## src/rtl/addsub_pkg.sv

```systemverilog
// Shared constants for the serial add/subtract unit: op codes, FSM states,
// and the counter-width helper.
package addsub_pkg;

  localparam logic OP_ADD = 1'b0;
  localparam logic OP_SUB = 1'b1;

  typedef enum logic [1:0] {
    ST_IDLE = 2'd0,
    ST_RUN  = 2'd1,
    ST_DONE = 2'd2
  } state_e;

  // Bits needed to count 0..n-1; never narrower than one bit.
  function automatic int unsigned clog2(input int unsigned n);
    int unsigned w;
    w = 1;
    while ((32'd1 << w) < n) w++;
    return w;
  endfunction

endpackage

```

## src/rtl/addsub_cell.sv

```systemverilog
// One-bit full add/subtract cell; mode selects carry (add) or borrow (sub).
module addsub_cell
  import addsub_pkg::*;
(
  input  logic x,
  input  logic y,
  input  logic c,
  input  logic mode,
  output logic s_c,
  output logic co_c
);

  assign s_c  = x ^ y ^ c;
  assign co_c = (mode == OP_SUB) ? ((~x & y) | (c & ~(x ^ y)))
                                 : ((x & y) | (c & (x ^ y)));

endmodule

```

## src/rtl/serial_addsub.sv

```systemverilog
// Digit-serial two's-complement add/subtract, LSB first, DIGIT bits per clock.
// Optional SERIAL_ADDSUB_CIN_EN adds a cin port used as the initial carry/borrow.
module serial_addsub
  import addsub_pkg::*;
#(
  parameter int unsigned WIDTH = 8,
  parameter int unsigned DIGIT = 1
) (
  input  logic             clk,
  input  logic             rst,
  input  logic             start,
  input  logic             op,
  input  logic [WIDTH-1:0] a,
  input  logic [WIDTH-1:0] b,
`ifdef SERIAL_ADDSUB_CIN_EN
  input  logic             cin,
`endif
  output logic             busy,
  output logic             done,
  output logic [WIDTH-1:0] result,
  output logic             cout,
  output logic             ovf
);

  localparam int unsigned N     = WIDTH / DIGIT;
  localparam int unsigned CNT_W = clog2(N);

  generate
    if (WIDTH < 2) begin : g_bad_width
      $error("serial_addsub: WIDTH must be >= 2");
    end
    if (DIGIT == 0 || (WIDTH % DIGIT) != 0) begin : g_bad_digit
      $error("serial_addsub: DIGIT must divide WIDTH");
    end
  endgenerate

  state_e             state_q, state_d;
  logic [WIDTH-1:0]   a_q, a_d, b_q, b_d, res_q, res_d, result_q, result_d;
  logic [CNT_W-1:0]   cnt_q, cnt_d;
  logic               op_q, op_d, c_q, c_d;
  logic               cout_q, cout_d, ovf_q, ovf_d, busy_q, busy_d, done_q, done_d;
  logic [DIGIT-1:0]   sum;
  logic [DIGIT:0]     chain;
  logic [WIDTH-1:0]   res_shift;
  logic               accept, last, cin_init, ovf_calc;

`ifdef SERIAL_ADDSUB_CIN_EN
  assign cin_init = cin;
`else
  assign cin_init = 1'b0;
`endif

  assign accept = start && (state_q == ST_IDLE || state_q == ST_DONE);
  assign last   = (state_q == ST_RUN) && (cnt_q == CNT_W'(N - 1));

  assign chain[0] = c_q;
  for (genvar i = 0; i < DIGIT; i++) begin : g_cell
    addsub_cell u_cell (
      .x   (a_q[i]),
      .y   (b_q[i]),
      .c   (chain[i]),
      .mode(op_q),
      .s_c (sum[i]),
      .co_c(chain[i+1])
    );
  end

  // New digit enters at the MSB end; wide shift keeps DIGIT == WIDTH legal.
  assign res_shift = WIDTH'({sum, res_q} >> DIGIT);

  // In the final digit the top cell sees the operand sign bits.
  assign ovf_calc = (op_q == OP_SUB)
                  ? ((a_q[DIGIT-1] != b_q[DIGIT-1]) && (sum[DIGIT-1] != a_q[DIGIT-1]))
                  : ((a_q[DIGIT-1] == b_q[DIGIT-1]) && (sum[DIGIT-1] != a_q[DIGIT-1]));

  always_ff @(posedge clk or posedge rst) begin
    if (rst) state_q <= ST_IDLE;
    else     state_q <= state_d;
  end

  always_comb begin
    state_d = state_q;
    case (state_q)
      ST_IDLE: if (start) state_d = ST_RUN;
      ST_RUN:  if (last)  state_d = ST_DONE;
      ST_DONE: state_d = start ? ST_RUN : ST_IDLE;
      default: state_d = ST_IDLE;
    endcase
  end

  always_comb begin
    busy_d = (state_d == ST_RUN);
    done_d = (state_d == ST_DONE);
  end

  always_comb begin
    a_d      = a_q;
    b_d      = b_q;
    op_d     = op_q;
    c_d      = c_q;
    cnt_d    = cnt_q;
    res_d    = res_q;
    result_d = result_q;
    cout_d   = cout_q;
    ovf_d    = ovf_q;
    if (accept) begin
      a_d   = a;
      b_d   = b;
      op_d  = op;
      c_d   = cin_init;
      cnt_d = '0;
      res_d = '0;
    end else if (state_q == ST_RUN) begin
      a_d   = a_q >> DIGIT;
      b_d   = b_q >> DIGIT;
      c_d   = chain[DIGIT];
      cnt_d = cnt_q + CNT_W'(1);
      res_d = res_shift;
      if (last) begin
        result_d = res_shift;
        cout_d   = chain[DIGIT];
        ovf_d    = ovf_calc;
      end
    end
  end

  always_ff @(posedge clk or posedge rst) begin
    if (rst) begin
      a_q      <= '0;
      b_q      <= '0;
      op_q     <= OP_ADD;
      c_q      <= 1'b0;
      cnt_q    <= '0;
      res_q    <= '0;
      result_q <= '0;
      cout_q   <= 1'b0;
      ovf_q    <= 1'b0;
      busy_q   <= 1'b0;
      done_q   <= 1'b0;
    end else begin
      a_q      <= a_d;
      b_q      <= b_d;
      op_q     <= op_d;
      c_q      <= c_d;
      cnt_q    <= cnt_d;
      res_q    <= res_d;
      result_q <= result_d;
      cout_q   <= cout_d;
      ovf_q    <= ovf_d;
      busy_q   <= busy_d;
      done_q   <= done_d;
    end
  end

  assign busy   = busy_q;
  assign done   = done_q;
  assign result = result_q;
  assign cout   = cout_q;
  assign ovf    = ovf_q;

endmodule

```

## config.mk

```make
export PLATFORM = asap7
export DESIGN_NAME = serial_addsub
export DESIGN_NICKNAME = d
export VERILOG_FILES = /design/src/rtl/addsub_pkg.sv /design/src/rtl/addsub_cell.sv /design/src/rtl/serial_addsub.sv
export SDC_FILE = /design/constraint.sdc
export NUM_CORES = 1
export LEC_CHECK = 0
export ABC_AREA = 0
export BUFFER_PORTS_ARGS = -buffer_cell BUFx2_ASAP7_75t_R
export CAP_MARGIN = 20
export CORE_MARGIN = 1
export CORE_UTILIZATION = 56
export CORNER = BC
export CTS_CLUSTER_SIZE = 20
export DETAILED_ROUTE_END_ITERATION = 10
export PLACE_DENSITY = 0.8
export SLEW_MARGIN = 40
export SYNTH_ARGS = -nofsm -noshare
export SYNTH_HDL_FRONTEND = slang
export SYNTH_SLANG_ARGS = --single-unit
```

## constraint.sdc

```tcl
# times in ps, capacitances in fF
create_clock -name clk -period 290 [get_ports clk]
set_input_delay 29 -clock clk [delete_from_list [all_inputs] [get_ports clk]]
set_output_delay 29 -clock clk [all_outputs]
set_load 1 [all_outputs]
```

## asap7_excerpts/config.mk

```make
# Some lines of asap7/config.mk
# A value set with ?= is a default, which the design's own settings replace.
export DONT_USE_CELLS          = *x1p*_ASAP7* *xp*_ASAP7*
export DONT_USE_CELLS          += SDF* ICG*
export MIN_ROUTING_LAYER       ?= M2
export MIN_CLK_ROUTING_LAYER   ?= M4
export MAX_ROUTING_LAYER       ?= M7
```

## asap7_excerpts/tech.lef

```lef
# Some lines of asap7/lef/asap7_tech_1x_201209.lef
LAYER M2
  TYPE ROUTING ;
  DIRECTION HORIZONTAL ;
  WIDTH 0.018 ;
  PITCH 0.045 0.036 ;
END M2
LAYER M3
  TYPE ROUTING ;
  DIRECTION VERTICAL ;
  PITCH 0.036 ;
  WIDTH 0.018 ;
END M3
LAYER M4
  TYPE ROUTING ;
  DIRECTION HORIZONTAL ;
  PITCH 0.048 ;
  WIDTH 0.024 ;
END M4
LAYER M5
  TYPE ROUTING ;
  DIRECTION VERTICAL ;
  PITCH 0.048 ;
  WIDTH 0.024 ;
END M5
LAYER M6
  TYPE ROUTING ;
  DIRECTION HORIZONTAL ;
  PITCH 0.064 ;
  WIDTH 0.032 ;
END M6
LAYER M7
  TYPE ROUTING ;
  DIRECTION VERTICAL ;
  PITCH 0.064 ;
  WIDTH 0.032 ;
  TYPE ROUTING ;
  DIRECTION VERTICAL ;
END M7
# Some lines of asap7/lef/asap7sc7p5t_28_R_1x_220121a.lef
SITE asap7sc7p5t
  CLASS CORE ;
  SIZE 0.054 BY 0.270 ;
END asap7sc7p5t
```

## asap7_excerpts/setRC.tcl

```tcl
# Some lines of asap7/setRC.tcl
# kohm/um and fF/um, for estimates until the routed wires are extracted.
set_layer_rc -layer M2 -resistance 4.62311E-02 -capacitance 1.84542E-01
set_layer_rc -layer M3 -resistance 3.63251E-02 -capacitance 1.53955E-01
set_layer_rc -layer M4 -resistance 2.03083E-02 -capacitance 1.89434E-01
set_layer_rc -layer M5 -resistance 1.93005E-02 -capacitance 1.71593E-01
set_layer_rc -layer M6 -resistance 1.18619E-02 -capacitance 1.76146E-01
set_layer_rc -layer M7 -resistance 1.25311E-02 -capacitance 1.47030E-01
set_wire_rc -signal -resistance 3.23151E-02 -capacitance 1.73323E-01
set_wire_rc -clock -resistance 5.13971E-02 -capacitance 1.44549E-01
```

## asap7_excerpts/cells.lib

```liberty
/* Excerpt of the cell library that the flow read, with its values unchanged. Cells: for some kinds
   of gate, the type with the most instances after synthesis of run 1. Some cells of the worst setup
   path after synthesis of run 1 are included. Some of that path's arcs have their delay table, in
   full. Of an arc's conditions, only those that set its delay on the path are kept. All files have
   the units and conditions of the first. Other cells, attributes and tables are omitted. */
/* asap7/lib/NLDM/asap7sc7p5t_AO_RVT_FF_nldm_211120.lib.gz */
library (asap7sc7p5t_AO_RVT_FF_nldm_211120) {
  delay_model : table_lookup;
  capacitive_load_unit (1,ff);
  leakage_power_unit : "1pW";
  time_unit : "1ps";
  voltage_unit : "1V";
  input_threshold_pct_fall : 50;
  input_threshold_pct_rise : 50;
  nom_temperature : 0;
  nom_voltage : 0.77;
  output_threshold_pct_fall : 50;
  output_threshold_pct_rise : 50;
  slew_lower_threshold_pct_fall : 10;
  slew_lower_threshold_pct_rise : 10;
  slew_upper_threshold_pct_fall : 90;
  slew_upper_threshold_pct_rise : 90;
  operating_conditions (PVT_0P77V_0C) {
    process : 1;
    temperature : 0;
    voltage : 0.77;
  }
  lu_table_template (delay_template_7x7_x1) {
    variable_1 : input_net_transition;
    variable_2 : total_output_net_capacitance;
  }
  cell (AO221x1_ASAP7_75t_R) {
    area : 0.1458;
    leakage_power () {
      value : 77.6341;
    }
    pin (Y) {
      direction : output;
      function : "(A1 * A2) + (B1 * B2) + (C)";
    }
    pin (A1) {
      direction : input;
      capacitance : 0.524398;
    }
    pin (A2) {
      direction : input;
      capacitance : 0.490212;
    }
    pin (B1) {
      direction : input;
      capacitance : 0.570435;
    }
    pin (B2) {
      direction : input;
      capacitance : 0.537586;
    }
    pin (C) {
      direction : input;
      capacitance : 0.534412;
    }
  }
  cell (AOI21x1_ASAP7_75t_R) {
    area : 0.11664;
    pin (Y) {
      direction : output;
      function : "(!A1 * !B) + (!A2 * !B)";
      timing () {
        related_pin : "B";
        timing_sense : negative_unate;
        timing_type : combinational;
        when : "(A1 * !A2)";
        cell_rise (delay_template_7x7_x1) {
          index_1 ("5, 10, 20, 40, 80, 160, 320");
          index_2 ("0.36, 0.72, 1.44, 2.88, 5.76, 11.52, 23.04");
          values ( \
            "6.58224, 7.57425, 9.47029, 13.229, 20.5693, 35.1955, 64.3612", \
            "8.05003, 9.04459, 10.9626, 14.6989, 22.0752, 36.696, 65.8836", \
            "10.1169, 11.4443, 13.8547, 17.8818, 25.2913, 39.8242, 68.9943", \
            "12.9424, 14.6526, 17.8209, 23.0963, 31.6689, 46.3363, 75.462", \
            "16.785, 19.029, 23.0274, 29.9133, 41.2563, 59.0409, 88.1461", \
            "22.3696, 25.2988, 30.3598, 39.3327, 54.1722, 77.5126, 113.554", \
            "30.5717, 34.2711, 40.972, 52.4448, 71.599, 102.22, 149.492" \
          );
        }
      }
    }
    pin (A1) {
      direction : input;
      capacitance : 1.23979;
    }
    pin (A2) {
      direction : input;
      capacitance : 1.08977;
    }
    pin (B) {
      direction : input;
      capacitance : 1.24162;
    }
  }
}
/* asap7/lib/NLDM/asap7sc7p5t_INVBUF_RVT_FF_nldm_220122.lib.gz */
library (asap7sc7p5t_INVBUF_RVT_FF_nldm_211120) {
  cell (INVx1_ASAP7_75t_R) {
    area : 0.04374;
    leakage_power () {
      value : 32.6162;
    }
    pin (Y) {
      direction : output;
      function : "!A";
    }
    pin (A) {
      direction : input;
      capacitance : 0.683716;
    }
  }
}
/* asap7/lib/NLDM/asap7sc7p5t_OA_RVT_FF_nldm_211120.lib.gz */
library (asap7sc7p5t_OA_RVT_FF_nldm_211120) {
  lu_table_template (delay_template_7x7_x1) {
    variable_1 : input_net_transition;
    variable_2 : total_output_net_capacitance;
  }
  cell (OA211x2_ASAP7_75t_R) {
    area : 0.11664;
    pin (Y) {
      direction : output;
      function : "(A1 * B * C) + (A2 * B * C)";
      timing () {
        related_pin : "B";
        timing_sense : positive_unate;
        timing_type : combinational;
        when : "(A1 * A2 * C)";
        cell_fall (delay_template_7x7_x1) {
          index_1 ("5, 10, 20, 40, 80, 160, 320");
          index_2 ("1.44, 2.88, 5.76, 11.52, 23.04, 46.08, 92.16");
          values ( \
            "25.5709, 28.4498, 33.0229, 40.6906, 54.6497, 81.6411, 135.344", \
            "27.1545, 30.0301, 34.6137, 42.2793, 56.2518, 83.2508, 136.919", \
            "30.2822, 33.1619, 37.7473, 45.4664, 59.4371, 86.4662, 140.152", \
            "37.2423, 40.0897, 44.6696, 52.339, 66.1468, 93.1346, 146.809", \
            "48.6831, 51.7503, 56.5542, 64.3494, 78.3568, 105.297, 158.872", \
            "65.2794, 68.6959, 73.9071, 82.1731, 96.3258, 123.216, 176.919", \
            "90.0987, 93.9446, 99.7867, 108.586, 123.282, 150.49, 204.032" \
          );
        }
      }
    }
    pin (A1) {
      direction : input;
      capacitance : 0.541166;
    }
    pin (A2) {
      direction : input;
      capacitance : 0.570419;
    }
    pin (B) {
      direction : input;
      capacitance : 0.437017;
    }
    pin (C) {
      direction : input;
      capacitance : 0.447261;
    }
  }
  cell (OA21x2_ASAP7_75t_R) {
    area : 0.10206;
    leakage_power () {
      value : 118.393;
    }
    pin (Y) {
      direction : output;
      function : "(A1 * B) + (A2 * B)";
    }
    pin (A1) {
      direction : input;
      capacitance : 0.618357;
    }
    pin (A2) {
      direction : input;
      capacitance : 0.64849;
    }
    pin (B) {
      direction : input;
      capacitance : 0.636321;
    }
  }
}
/* asap7/lib/NLDM/asap7sc7p5t_SIMPLE_RVT_FF_nldm_211120.lib.gz */
library (asap7sc7p5t_SIMPLE_RVT_FF_nldm_250407) {
  lu_table_template (delay_template_7x7) {
    variable_1 : input_net_transition;
    variable_2 : total_output_net_capacitance;
  }
  cell (AND2x2_ASAP7_75t_R) {
    area : 0.08748;
    pin (Y) {
      direction : output;
      function : "(A * B)";
      timing () {
        related_pin : "A";
        timing_sense : positive_unate;
        timing_type : combinational;
        cell_fall (delay_template_7x7) {
          index_1 ("5, 10, 20, 40, 80, 160, 320");
          index_2 ("1.44, 2.88, 5.76, 11.52, 23.04, 46.08, 92.16");
          values ( \
            "14.7889, 17.0451, 20.8803, 27.86, 41.3652, 68.1907, 121.715", \
            "16.4898, 18.7461, 22.5859, 29.5735, 43.0813, 69.8785, 123.438", \
            "19.8157, 22.0731, 25.917, 32.9184, 46.4411, 73.2667, 126.787", \
            "25.0816, 27.4386, 31.3662, 38.4146, 51.9648, 78.7589, 132.277", \
            "32.54, 35.0937, 39.1746, 46.3279, 59.9448, 86.7175, 140.217", \
            "43.3031, 46.1448, 50.5439, 57.8752, 71.442, 98.2539, 151.8", \
            "59.4116, 62.6412, 67.507, 75.2738, 89.032, 115.719, 169.205" \
          );
        }
      }
    }
    pin (A) {
      direction : input;
      capacitance : 0.565527;
    }
    pin (B) {
      direction : input;
      capacitance : 0.577011;
    }
  }
  cell (AND3x1_ASAP7_75t_R) {
    area : 0.08748;
    cell_leakage_power : 64.4823;
    leakage_power () {
      value : 64.4823;
    }
    pin (Y) {
      direction : output;
      function : "(A * B * C)";
    }
    pin (A) {
      direction : input;
      capacitance : 0.653322;
    }
    pin (B) {
      direction : input;
      capacitance : 0.612447;
    }
    pin (C) {
      direction : input;
      capacitance : 0.645417;
    }
  }
}
/* asap7/lib/NLDM/asap7sc7p5t_SEQ_RVT_FF_nldm_220123.lib */
library (asap7sc7p5t_SEQ_RVT_FF_nldm_220123) {
  cell (DFFASRHQNx1_ASAP7_75t_R) {
    area : 0.37908;
    leakage_power () {
      value : 190.671;
    }
    pin (QN) {
      direction : output;
      function : "IQN";
    }
    pin (CLK) {
      direction : input;
      capacitance : 0.503152;
    }
    pin (D) {
      direction : input;
      capacitance : 0.623429;
    }
    pin (RESETN) {
      direction : input;
      capacitance : 0.802909;
    }
    pin (SETN) {
      direction : input;
      capacitance : 1.16446;
    }
    ff (IQN,IQNN) {
      clear : "!SETN";
      clocked_on : "CLK";
      next_state : "!D";
      preset : "!RESETN";
    }
  }
}
```

# After elaboration in Yosys (flattened, before gate mapping)

Cells that the tools add are included.

Muxes and demuxes: 16
Reductions and logical operators: 8
Equal/unequal tests: 8
Bitwise gates (word level): 11
Add/subtract/negate cells: 1

Operator list:

| operator                                                               | count |
|---|---|
| 8-bit two-way mux                                                      | 6 |
| 3-bit two-way mux                                                      | 2 |
| 2-bit case mux with 3 select lines                                     | 1 |
| 1-bit two-way mux                                                      | 5 |
| 1-bit AND                                                              | 4 |
| 2-bit by 1-bit equality test with 1-bit output (second input constant) | 2 |
| 2-bit equality test (second input constant)                            | 2 |
| 1-bit logical AND                                                      | 4 |
| 2-bit two-way mux                                                      | 2 |
| 3-bit by 1-bit adder with 3-bit output (second input constant)         | 1 |
| 3-bit equality test (second input constant)                            | 1 |
| 1-bit NOT                                                              | 3 |
| 3-bit AND reduction                                                    | 1 |
| 2-bit logical NOT                                                      | 1 |
| 1-bit != test                                                          | 2 |
| 1-bit bitwise OR                                                       | 2 |
| 2-bit nonzero test                                                     | 1 |
| 1-bit XOR                                                              | 2 |
| 1-bit equality test                                                    | 1 |
| 1-bit logical OR                                                       | 1 |

Logic and storage cells: 56
Input bits: 20
Output and inout port bits: 12
Bits in registers: 43

# Longest topological paths before layout

Gate-level depths: netlist of run 1.

Depth in word-level cells: 7
Mapped depth: 5

# By module

A second synthesis of run 1 with hierarchy kept.

Cells, all modules: 167
Area, all modules: 26.521 sq um

By module, submodules not included:

| module        | seq. area each (sq um) | area each (sq um) | times used | cells each |
|---|---|---|---|---|
| serial_addsub | 15.163                 | 25.865            | 1          | 163 |
| addsub_cell   | 0.000                  | 0.656             | 1          | 4 |

# Worst setup path before layout of run 1

Ideal clock, no wire load.

Path type: register to register
From: register, netlist name busy
To: register cnt_q[2]
Period minus slack after synthesis: 166.9 ps
Stages on the path, launching flop included: 6
Data required time: 274.9 ps
Path buffers: 1
Slack: 123.1 ps
Arrival time: 151.8 ps
Library setup time: 15.1 ps
Cells stage by stage: DFFASRHQNx1 AND2x2 AO21x1 BUFx3 OA211x2 AOI21x1

RTL lines:

| item                 | line                 | RTL |
|---|---|---|
| end signal, assigned | serial_addsub.sv:145 | `cnt_q <= cnt_d;` |
| end, declared        | serial_addsub.sv:39  | `logic [CNT_W-1:0] cnt_q, cnt_d;` |

# Use of the excerpt's cells after synthesis of run 1

Cells by type:

| library cell                  | count | area (sq um) |
|---|---|---|
| DFFASRHQNx1                   | 40    | 15.163 |
| INVx1                         | 33    | 1.443 |
| AND3x1                        | 17    | 1.487 |
| AO221x1                       | 14    | 2.041 |
| OA21x2                        | 13    | 1.327 |
| AND2x2                        | 2     | 0.175 |
| AOI21x1                       | 1     | 0.117 |
| OA211x2                       | 1     | 0.117 |
| types not in the excerpt (18) | 45    | 4.957 |
| all cells                     | 166   | 26.827 |

# Cell delays on the worst setup path before layout of run 1

Ideal clock, no wire load.

Path type: register to register
Launch clock arrival: 0.0 ps

Arcs:

| library cell | timing arc | transitions  | input transition (ps) | load capacitance (fF) | cell delay (ps) |
|---|---|---|---|---|---|
| DFFASRHQNx1  | CLK to QN  | rise to fall | 0.0                   | 4.56                  | 50.9 |
| AND2x2       | A to Y     | fall to fall | 34.8                  | 3.17                  | 26.4 |
| AO21x1       | B to Y     | fall to fall | 12.1                  | 0.69                  | 16.5 |
| BUFx3        | A to Y     | fall to fall | 7.2                   | 8.95                  | 19.9 |
| OA211x2      | B to Y     | fall to fall | 17.8                  | 1.24                  | 29.2 |
| AOI21x1      | B to Y     | fall to rise | 10.8                  | 0.62                  | 9.0 |

Arrival time: 151.8 ps
Data required time: 274.9 ps
Slack: 123.1 ps

==> metrics.md, run 1 <==
| Metric | Value |
|---|---|
| NumNets Final | `258` |
| Final GP Congestion | `0.4928` |
| Status | `completed` |
| DR WL/cell | `1.457 um` |
| Worst Hold Class | `primary input to register` |
| Hold Path Origin | `op` |
| Clk pin slew, worst setup/hold paths | `27 ps` |
| First-pass GRT wire length | `707 um` |
| Max_cap viols | `0` |
| CP arrival | `225 ps` |
| Final worst path period share | `0.6846` |
| Cell count of the worst reg-to-reg path | `4` |
| CTS H-tree lvls | `2` |
| Tmin final | `198.5 ps` |
| Power per Cell Area | `roughly 31000 nW/um^2` |
| Row count | `25` |
| Top cells by count, synth | `DFFASRHQNx1, INVx1, AND3x1, AO221x1, OA21x2` |
| Post-CTS Resized | `0` |
| CTS Buf Count | `5` |
| Synth-to-layout area growth | `21.85%` |
| CP Buf/Inv Count | `0` |
| TritonCTS clock tree | `done` |
| Max VDD drop | `just over 6000 uV` |
| Largest net degree at the start of global routing | `24` |
| IO Port Bufs | `31` |
| Register area | `15.16 um^2` |
| Setup tns final | `0 ps` |
| Post-Syn Area | `about 27 um^2` |
| Area leader, netlist | `DFFASRHQNx1` |
| Worst-Skew Late Latency | `39 ps` |
| Post-CTS Setup Bufs | `0` |
| FF-to-FF End | `cnt_q[2]` |
| Final hold viol count | `0` |
| Total track usage | `0.07059` |
| Post-Syn Instances | `166` |
| Worst slew pin tran | `approximately 130 ps` |
| Number of vias per cell | `6.156` |
| Top cell family by delay on the critical path | `compound AO/OA/AOI/OAI gates` |
| Max_slew headroom | `0.5834` |
| Vias in the first global route | `around 1600` |
| Critical path, cell by cell | `AND2x2 > AO21x1 > OA211x2 > AOI21x1` |
| Seq/Total Area, Yosys | `0.5652` |
| Hold Path End | `op_q` |
| Routed wire length | `around 420 um` |
| RR Startpoint | `busy` |
| Die Ht | `approximately 8.9 um` |
| Initial core utilization | `0.5795` |
| Post-route DRC | `0` |
| CTS hold repair buffers | `0` |
| Area of the multi-input gates | `9.171 um^2` |
| # diodes | `0` |
| Share of cells above drive strength 1 | `0.2803` |
| Avg Cell Area, Syn | `0.1616 um^2` |
| Routed via count | `between 1500 and 2000` |
| Synth top area share | `0.5652` |
| Type of the worst setup path | `register to register` |
| CP Max Fanout | `15` |
| DR iter-0 viols | `69` |
| CTS Sinks | `40` |
| P_leak | `between 0.01 and 0.015 uW` |
| Skew final | `between 4 and 5 ps` |
| Detailed Routing Iterations Pass 1 | `4` |
| CP max stage cell | `DFFASRHQNx1` |
| CP startpoint kind | `register` |
| Max-slew violation count | `0` |
| Root buffer cell | `BUFx2` |
| Total gr overflow | `0` |
| Post-synth ARST share | `1.000` |
| Slowest stage delay, CP | `slightly below 60 ps` |
| Core ar. | `between 40 and 50 um^2` |
| Clock tree buffer depth | `2` |
| Fmax | `slightly above 5 GHz` |
| Synth area leaders | `DFFASRHQNx1, AO221x1, AND3x1` |
| Most frequent cell after synthesis | `DFFASRHQNx1` |
| Final antenna-violating net count | `0` |
| Critical Path End Type | `register` |
| Final core occ | `0.7061` |
| Yosys reg bits | `40` |
| RSZ-0062 raised after global routing | `false` |
| IO Pins | `32` |
| Worst EP required | `between 300 and 400 ps` |
| Fillcell total | `247` |
| Distinct cell type count of the synthesized netlist | `26` |
| Die W | `8.921 um` |
| Final setup fails | `0` |
| Die area | `between 70 and 80 um^2` |
| Hpwl dp | `306 um` |
| Yosys synthesis warning count | `1` |
| Synth Flop Type | `DFFASRHQNx1` |
| Hold Crit Depth | `2` |
| FF-to-FF setup slack | `91 ps` |
-- kinds of logic (layout without fill, tap and decap cells) --
family,after synthesis,count (layout),synth area share
adder cells (fa/ha/maj),1,1,0.004891
other,1,40,0.001630
buffers and inverters,43,77,0.09130
XOR/XNOR,3,3,0.01793
AO/OA/AOI/OAI,42,42,0.1951
flip-flops,40,40,0.5652
AND/OR/NAND/NOR,36,36,0.1239
-- flip-flops by register name, indices dropped and copies added, names as in the netlist, 3 cells and up --
name / flops
result: 8
b_q: 8
res_q: 7
cnt_q: 3
a_q: 8
-- power breakdown --
group / total (uW) / switching (uW) / internal, uW
clock: 152 / 66.9 / 85.4
combinational: 433 / 208 / 225
sequential: 412 / 69.9 / 342
-- stage by stage --
step	power (uW)	instance area, um^2	worst slack (ps)	hold WS, ps	instances
2_1_floorplan	793.4	28.53	123.1	33.88	205
3_3_place_gp	847.9	31.68	94.20	41.32	281
3_5_place_dp	851.8	31.68	92.97	40.57	281
4_1_cts	999.8	32.69	89.26	2.237	289
5_1_grt	1031	32.69	84.33	0.6537	289
6_report	997.1	32.69	91.48	2.476	289
-- metal layers --
layer | GRT usage | vias to the layer above | wire length [um]
M6 | 0 | 0 | 0
M7 | 0 | - | 0
M5 | 0.03352 | 0 | 20
M2 | 0.1618 | 973 | 152
M4 | 0.02256 | 24 | 45
M3 | 0.1307 | 117 | 203
M1 | - | 665 | -
-- worst max path at each step --
stage               from        to  slack, ps  cells after the start
finish              busy  cnt_q[2]         91                      4
detailed placement  busy  cnt_q[2]         93                      4
floorplan           busy  cnt_q[2]        123                      5
global route        busy  cnt_q[2]         84                      4
global placement    busy  cnt_q[2]         94                      4
CTS                 busy  cnt_q[2]         89                      4
-- cells in the final DEF, fill, tap and decap left out, drive strengths merged --
cell type   n
TIEHI      40
XNOR2       3
OR3         2
AO221      14
AND2        2
OAI22       7
AND3       17
OR2         1
OA21       13
AO32        3
NAND2      11
INV        35
BUF        42
DFFASRHQN  40
NOR3        1
NOR2        1
AO21        3
AOI21       1
OR5         1
OA211       1
MAJ         1
-- final cells by class --
| class | instances | area share |
|---|---|---|
| clock buffers | 8 | 0.03078 |
| repair buffers | 34 | 0.07716 |
| tie cells | 40 | 0.05352 |
| well taps | 50 | 0.04460 |
| inverters | 35 | 0.04951 |
| flip-flops and latches | 40 | 0.4639 |
| multi-input cells | 82 | 0.2806 |
Note: power is estimated with default switching activity, not from simulation.
==> run 2, diff against run 1 <==
Settings changed: ABC_AREA 0 to 1, CORE_UTILIZATION 56 to 51, PLACE_DENSITY 0.8 to 0.77.
Clock period 290 ps to 180 ps, I/O delays scaled along.
==> run 2 against run 1 <==
Against the previous run: total power up 66%; highest routed layer unchanged; non-clock buffer count up 36; clock skew down 0.59 ps; via count grew 5.6%; combinational power rose by 84%; synthesized area is 4.9% higher; first-iteration DRC count is 84% lower; register-to-register slack got worse by 75 ps; largest cell class unchanged; critical path depth increased by 1; cell count is 16% higher.
==> metrics.md, run 2 <==
| Metric | Value |
|---|---|
| Status | `completed` |
| CTS Buf Count | `5 (unchanged)` |
| CP Buf/Inv Count | `1 (+1)` |
| Number of vias per cell | `5.623 (-8.7%)` |
| Share of cells above drive strength 1 | `0.3286 (+0.04824)` |
| Beginning of the critical path | `cnt_q[2]` |
| Worst slew pin tran | `87.44 ps (-45.87 ps)` |
| Hold Crit Depth | `4 (+2)` |
| Worst Hold Class | `primary input to register` |
| Final GP Congestion | `0.5101 (+3.5%)` |
| Synth Flop Type | `DFFASRHQNx1` |
| NumNets Final | `299 (+16%)` |
| Type of the worst setup path | `register to register` |
| Synth top area share | `0.5389 (-0.02636)` |
| Root buffer cell | `BUFx2` |
| Total track usage | `0.06821 (-0.002379)` |
| Post-Syn Area | `28.14 um^2 (+4.9%)` |
| Post-synth ARST share | `1.000 (unchanged)` |
| CP startpoint kind | `register` |
| Post-synthesis simple-gate area fraction | `0.09896 (-0.02495)` |
| Largest family of logic cells by synthesized area | `compound AO/OA/AOI/OAI gates` |
| CTS Sinks | `40 (unchanged)` |
| DR WL/cell | `1.368 um (-6.1%)` |
| Die area | `88.89 um^2 (+12%)` |
| Cell count of the worst reg-to-reg path | `5 (+1)` |
| Xor/xnor share of the synthesized area | `0.02280 (+0.004863)` |
| Area leader, netlist | `DFFASRHQNx1` |
| Core ar. | `53.93 um^2 (+17%)` |
| CP max stage cell | `DFFASRHQNx1` |
| Critical Path Stages | `5 (+1)` |
| Critical path, cell by cell | `NOR3x1 > NAND2x2 > BUFx3 > NAND2x1 > OAI21x1` |
| DR iter-0 viols | `11 (-84%)` |
| Post-Syn Instances | `172 (+3.6%)` |
| Max_slew headroom | `0.7268 (+0.1433)` |
| Routed wire length | `457 um (+8.6%)` |
| Yosys synthesis warning count | `1 (unchanged)` |
| Most frequent cell after synthesis | `DFFASRHQNx1` |
| DRT M2 WL | `154 um (+1.3%)` |
| CTS H-tree lvls | `2 (unchanged)` |
| Final hold viol count | `0 (unchanged)` |
| Clk pin slew, worst setup/hold paths | `28 ps (about the same)` |
| Yosys reg bits | `40 (unchanged)` |
| Hpwl dp | `313 um (+2.3%)` |
| Worst EP required | `205 ps (-112 ps)` |
| Final antenna-violating net count | `0 (unchanged)` |
| Power per Cell Area | `45150 nW/um^2 (+48%)` |
| Largest net degree at the start of global routing | `41 (+71%)` |
| Seq/Total Area, Yosys | `0.5389 (-0.02636)` |
| Top cell family by delay on the critical path | `simple AND/OR/NAND/NOR gates` |
| RSZ-0062 raised after global routing | `false` |
| Total gr overflow | `0 (unchanged)` |
| M4 wire length | `38 um (-16%)` |
| Fillcell total | `270 (+9.3%)` |
| Max VDD drop | `8762 uV (+44%)` |
| Setup tns final | `0 ps (unchanged)` |
| Synth area leaders | `DFFASRHQNx1, OAI21x1, AOI22x1` |
| Die W | `9.428 um (+5.7%)` |
| Clock tree buffer depth | `2 (unchanged)` |
| IO Pins | `32 (unchanged)` |
| CP Max Fanout | `8 (-7)` |
| Commonest non-fill, non-tap cell in the layout | `BUFx2` |
| # diodes | `0 (unchanged)` |
| IO Port Bufs | `31 (unchanged)` |
| Synth-to-layout area growth | `30.00%` |
| WL M3 | `247 um (+22%)` |
| Post-CTS Setup Bufs | `0 (unchanged)` |
| Routed via count | `1878 (+5.6%)` |
| First-pass GRT wire length | `782 um (+11%)` |
| Initial core utilization | `0.5218 (-0.05777)` |
| Fmax | `6.134 GHz (+22%)` |
| Tmin final | `163.0 ps (-35.49 ps)` |
| P_leak | `0.01560 uW (+15%)` |
| Post-synthesis compound-gate area fraction | `0.2482 (+0.05308)` |
| Die Ht | `9.428 um (+5.7%)` |
| Hold Path Origin | `b[0]` |
| Final worst path period share | `0.9057 (+0.2212)` |
| CP arrival | `188 ps (-37 ps)` |
| Adder-Cell Fraction of Synth Area | `0 (-0.004891)` |
| Top layer in use | `M5` |
| RR Startpoint | `cnt_q[2]` |
| Skew final | `3.440 ps (-0.5862 ps)` |
| Slowest stage delay, CP | `56 ps (-3 ps)` |
| Max_cap viols | `0 (unchanged)` |
| Detailed Routing Iterations Pass 1 | `2 (-2)` |
| TritonCTS clock tree | `done` |
| Avg Cell Area, Syn | `0.1636 um^2 (+1.2%)` |
| Critical Path End Type | `register` |
| Post-route DRC | `0 (unchanged)` |
| Top cells by count, synth | `DFFASRHQNx1, INVx1, OAI21x1, NAND2x1, AOI22x1` |
| Vias in the first global route | `1856 (+14%)` |
| Layout Cells excl Fill | `334 (+16%)` |
| Distinct cell type count of the synthesized netlist | `23 (-12%)` |
| Final setup fails | `0 (unchanged)` |
| Row count | `27 (+8.0%)` |
| Max-slew violation count | `0 (unchanged)` |
| Worst-Skew Late Latency | `39 ps (about the same)` |
| Placed Cells | `296 (+5.3%)` |
| Most frequent cells in the layout | `BUFx2, DFFASRHQNx1, TIEHIx1` |
==> run 2: cell types whose count changed in the layout (fill, tap and decap cells not counted), sizes merged, moves of 5 or more <==
cell   before  now
AND3       17    2
AO221      14    0
AOI22       0   14
BUF        42   77
NAND2      11   16
OA21       13    0
OAI21       0   30
==> run 2: kinds of logic after synthesis <==
logic type | after synthesis
buffers and inverters | 44
XOR/XNOR | 4
AND/OR/NAND/NOR | 28
AO/OA/AOI/OAI | 55
flip-flops | 40
other | 1
==> run 2: cell type report <==
cell class	instances	area [um^2]	area share
timing repair buffer	70	5.351	0.1463
tie	40	1.750	0.04783
clock buffer	7	0.6707	0.01833
inverter	35	1.589	0.04344
tap	54	1.575	0.04305
clock inverter	1	0.07290	0.001993
multi-input combinational	87	10.41	0.2846
sequential	40	15.16	0.4145
==> run 2: worst paths after layout <==
check,slack [ps],end
worst max-delay path,17,result[2]
worst min-delay path,0.9,b_q[0]
min in group asynchronous,2,b_q[3]
max in group asynchronous,153,result[2]
worst min register to register,39,a_q[6]
worst max register to register,17,result[2]
==> run 2: worst register-to-register path: stages, from the launching register on <==
cell and delay [ps]:
DFFASRHQNx1 56, NOR3x1 27, NAND2x2 26, BUFx3 24, NAND2x1 10, OAI21x1 6
==> run 2: where the power goes <==
group,internal [uW],total [uW],switching (uW)
logic,344,796,452
clock network,85.3,194,109
registers,523,662,138
==> run 2: metal layers <==
| layer | global-route usage | vias up |
|---|---|---|
| M1 | - | 726 |
| M2 | 0.1302 | 1035 |
| M3 | 0.1484 | 96 |
| M4 | 0.02515 | 21 |
| M5 | 0.02726 | 0 |
| M6 | 0 | 0 |
| M7 | 0 | - |
==> run 2: timing repair <==
item,in CTS,in global routing
hold buffers,25,5
endpoints found under the hold margin,17,5
gates resized for setup,0,0
==> run 2: per-stage QoR <==
stage               utilization  power [uW]  cell area, um^2  hold WS, ps  worst slack, ps
floorplan                     -        1343            29.85        19.44            26.45
CTS                      0.6715        1655            36.22      0.07487            16.91
detailed placement       0.6240        1456            33.65        32.92            21.78
global placement         0.6240        1446            33.65        32.51            23.71
finish                   0.6783        1652            36.58       0.9045            16.97
global route             0.6783        1714            36.58       0.3852            11.50
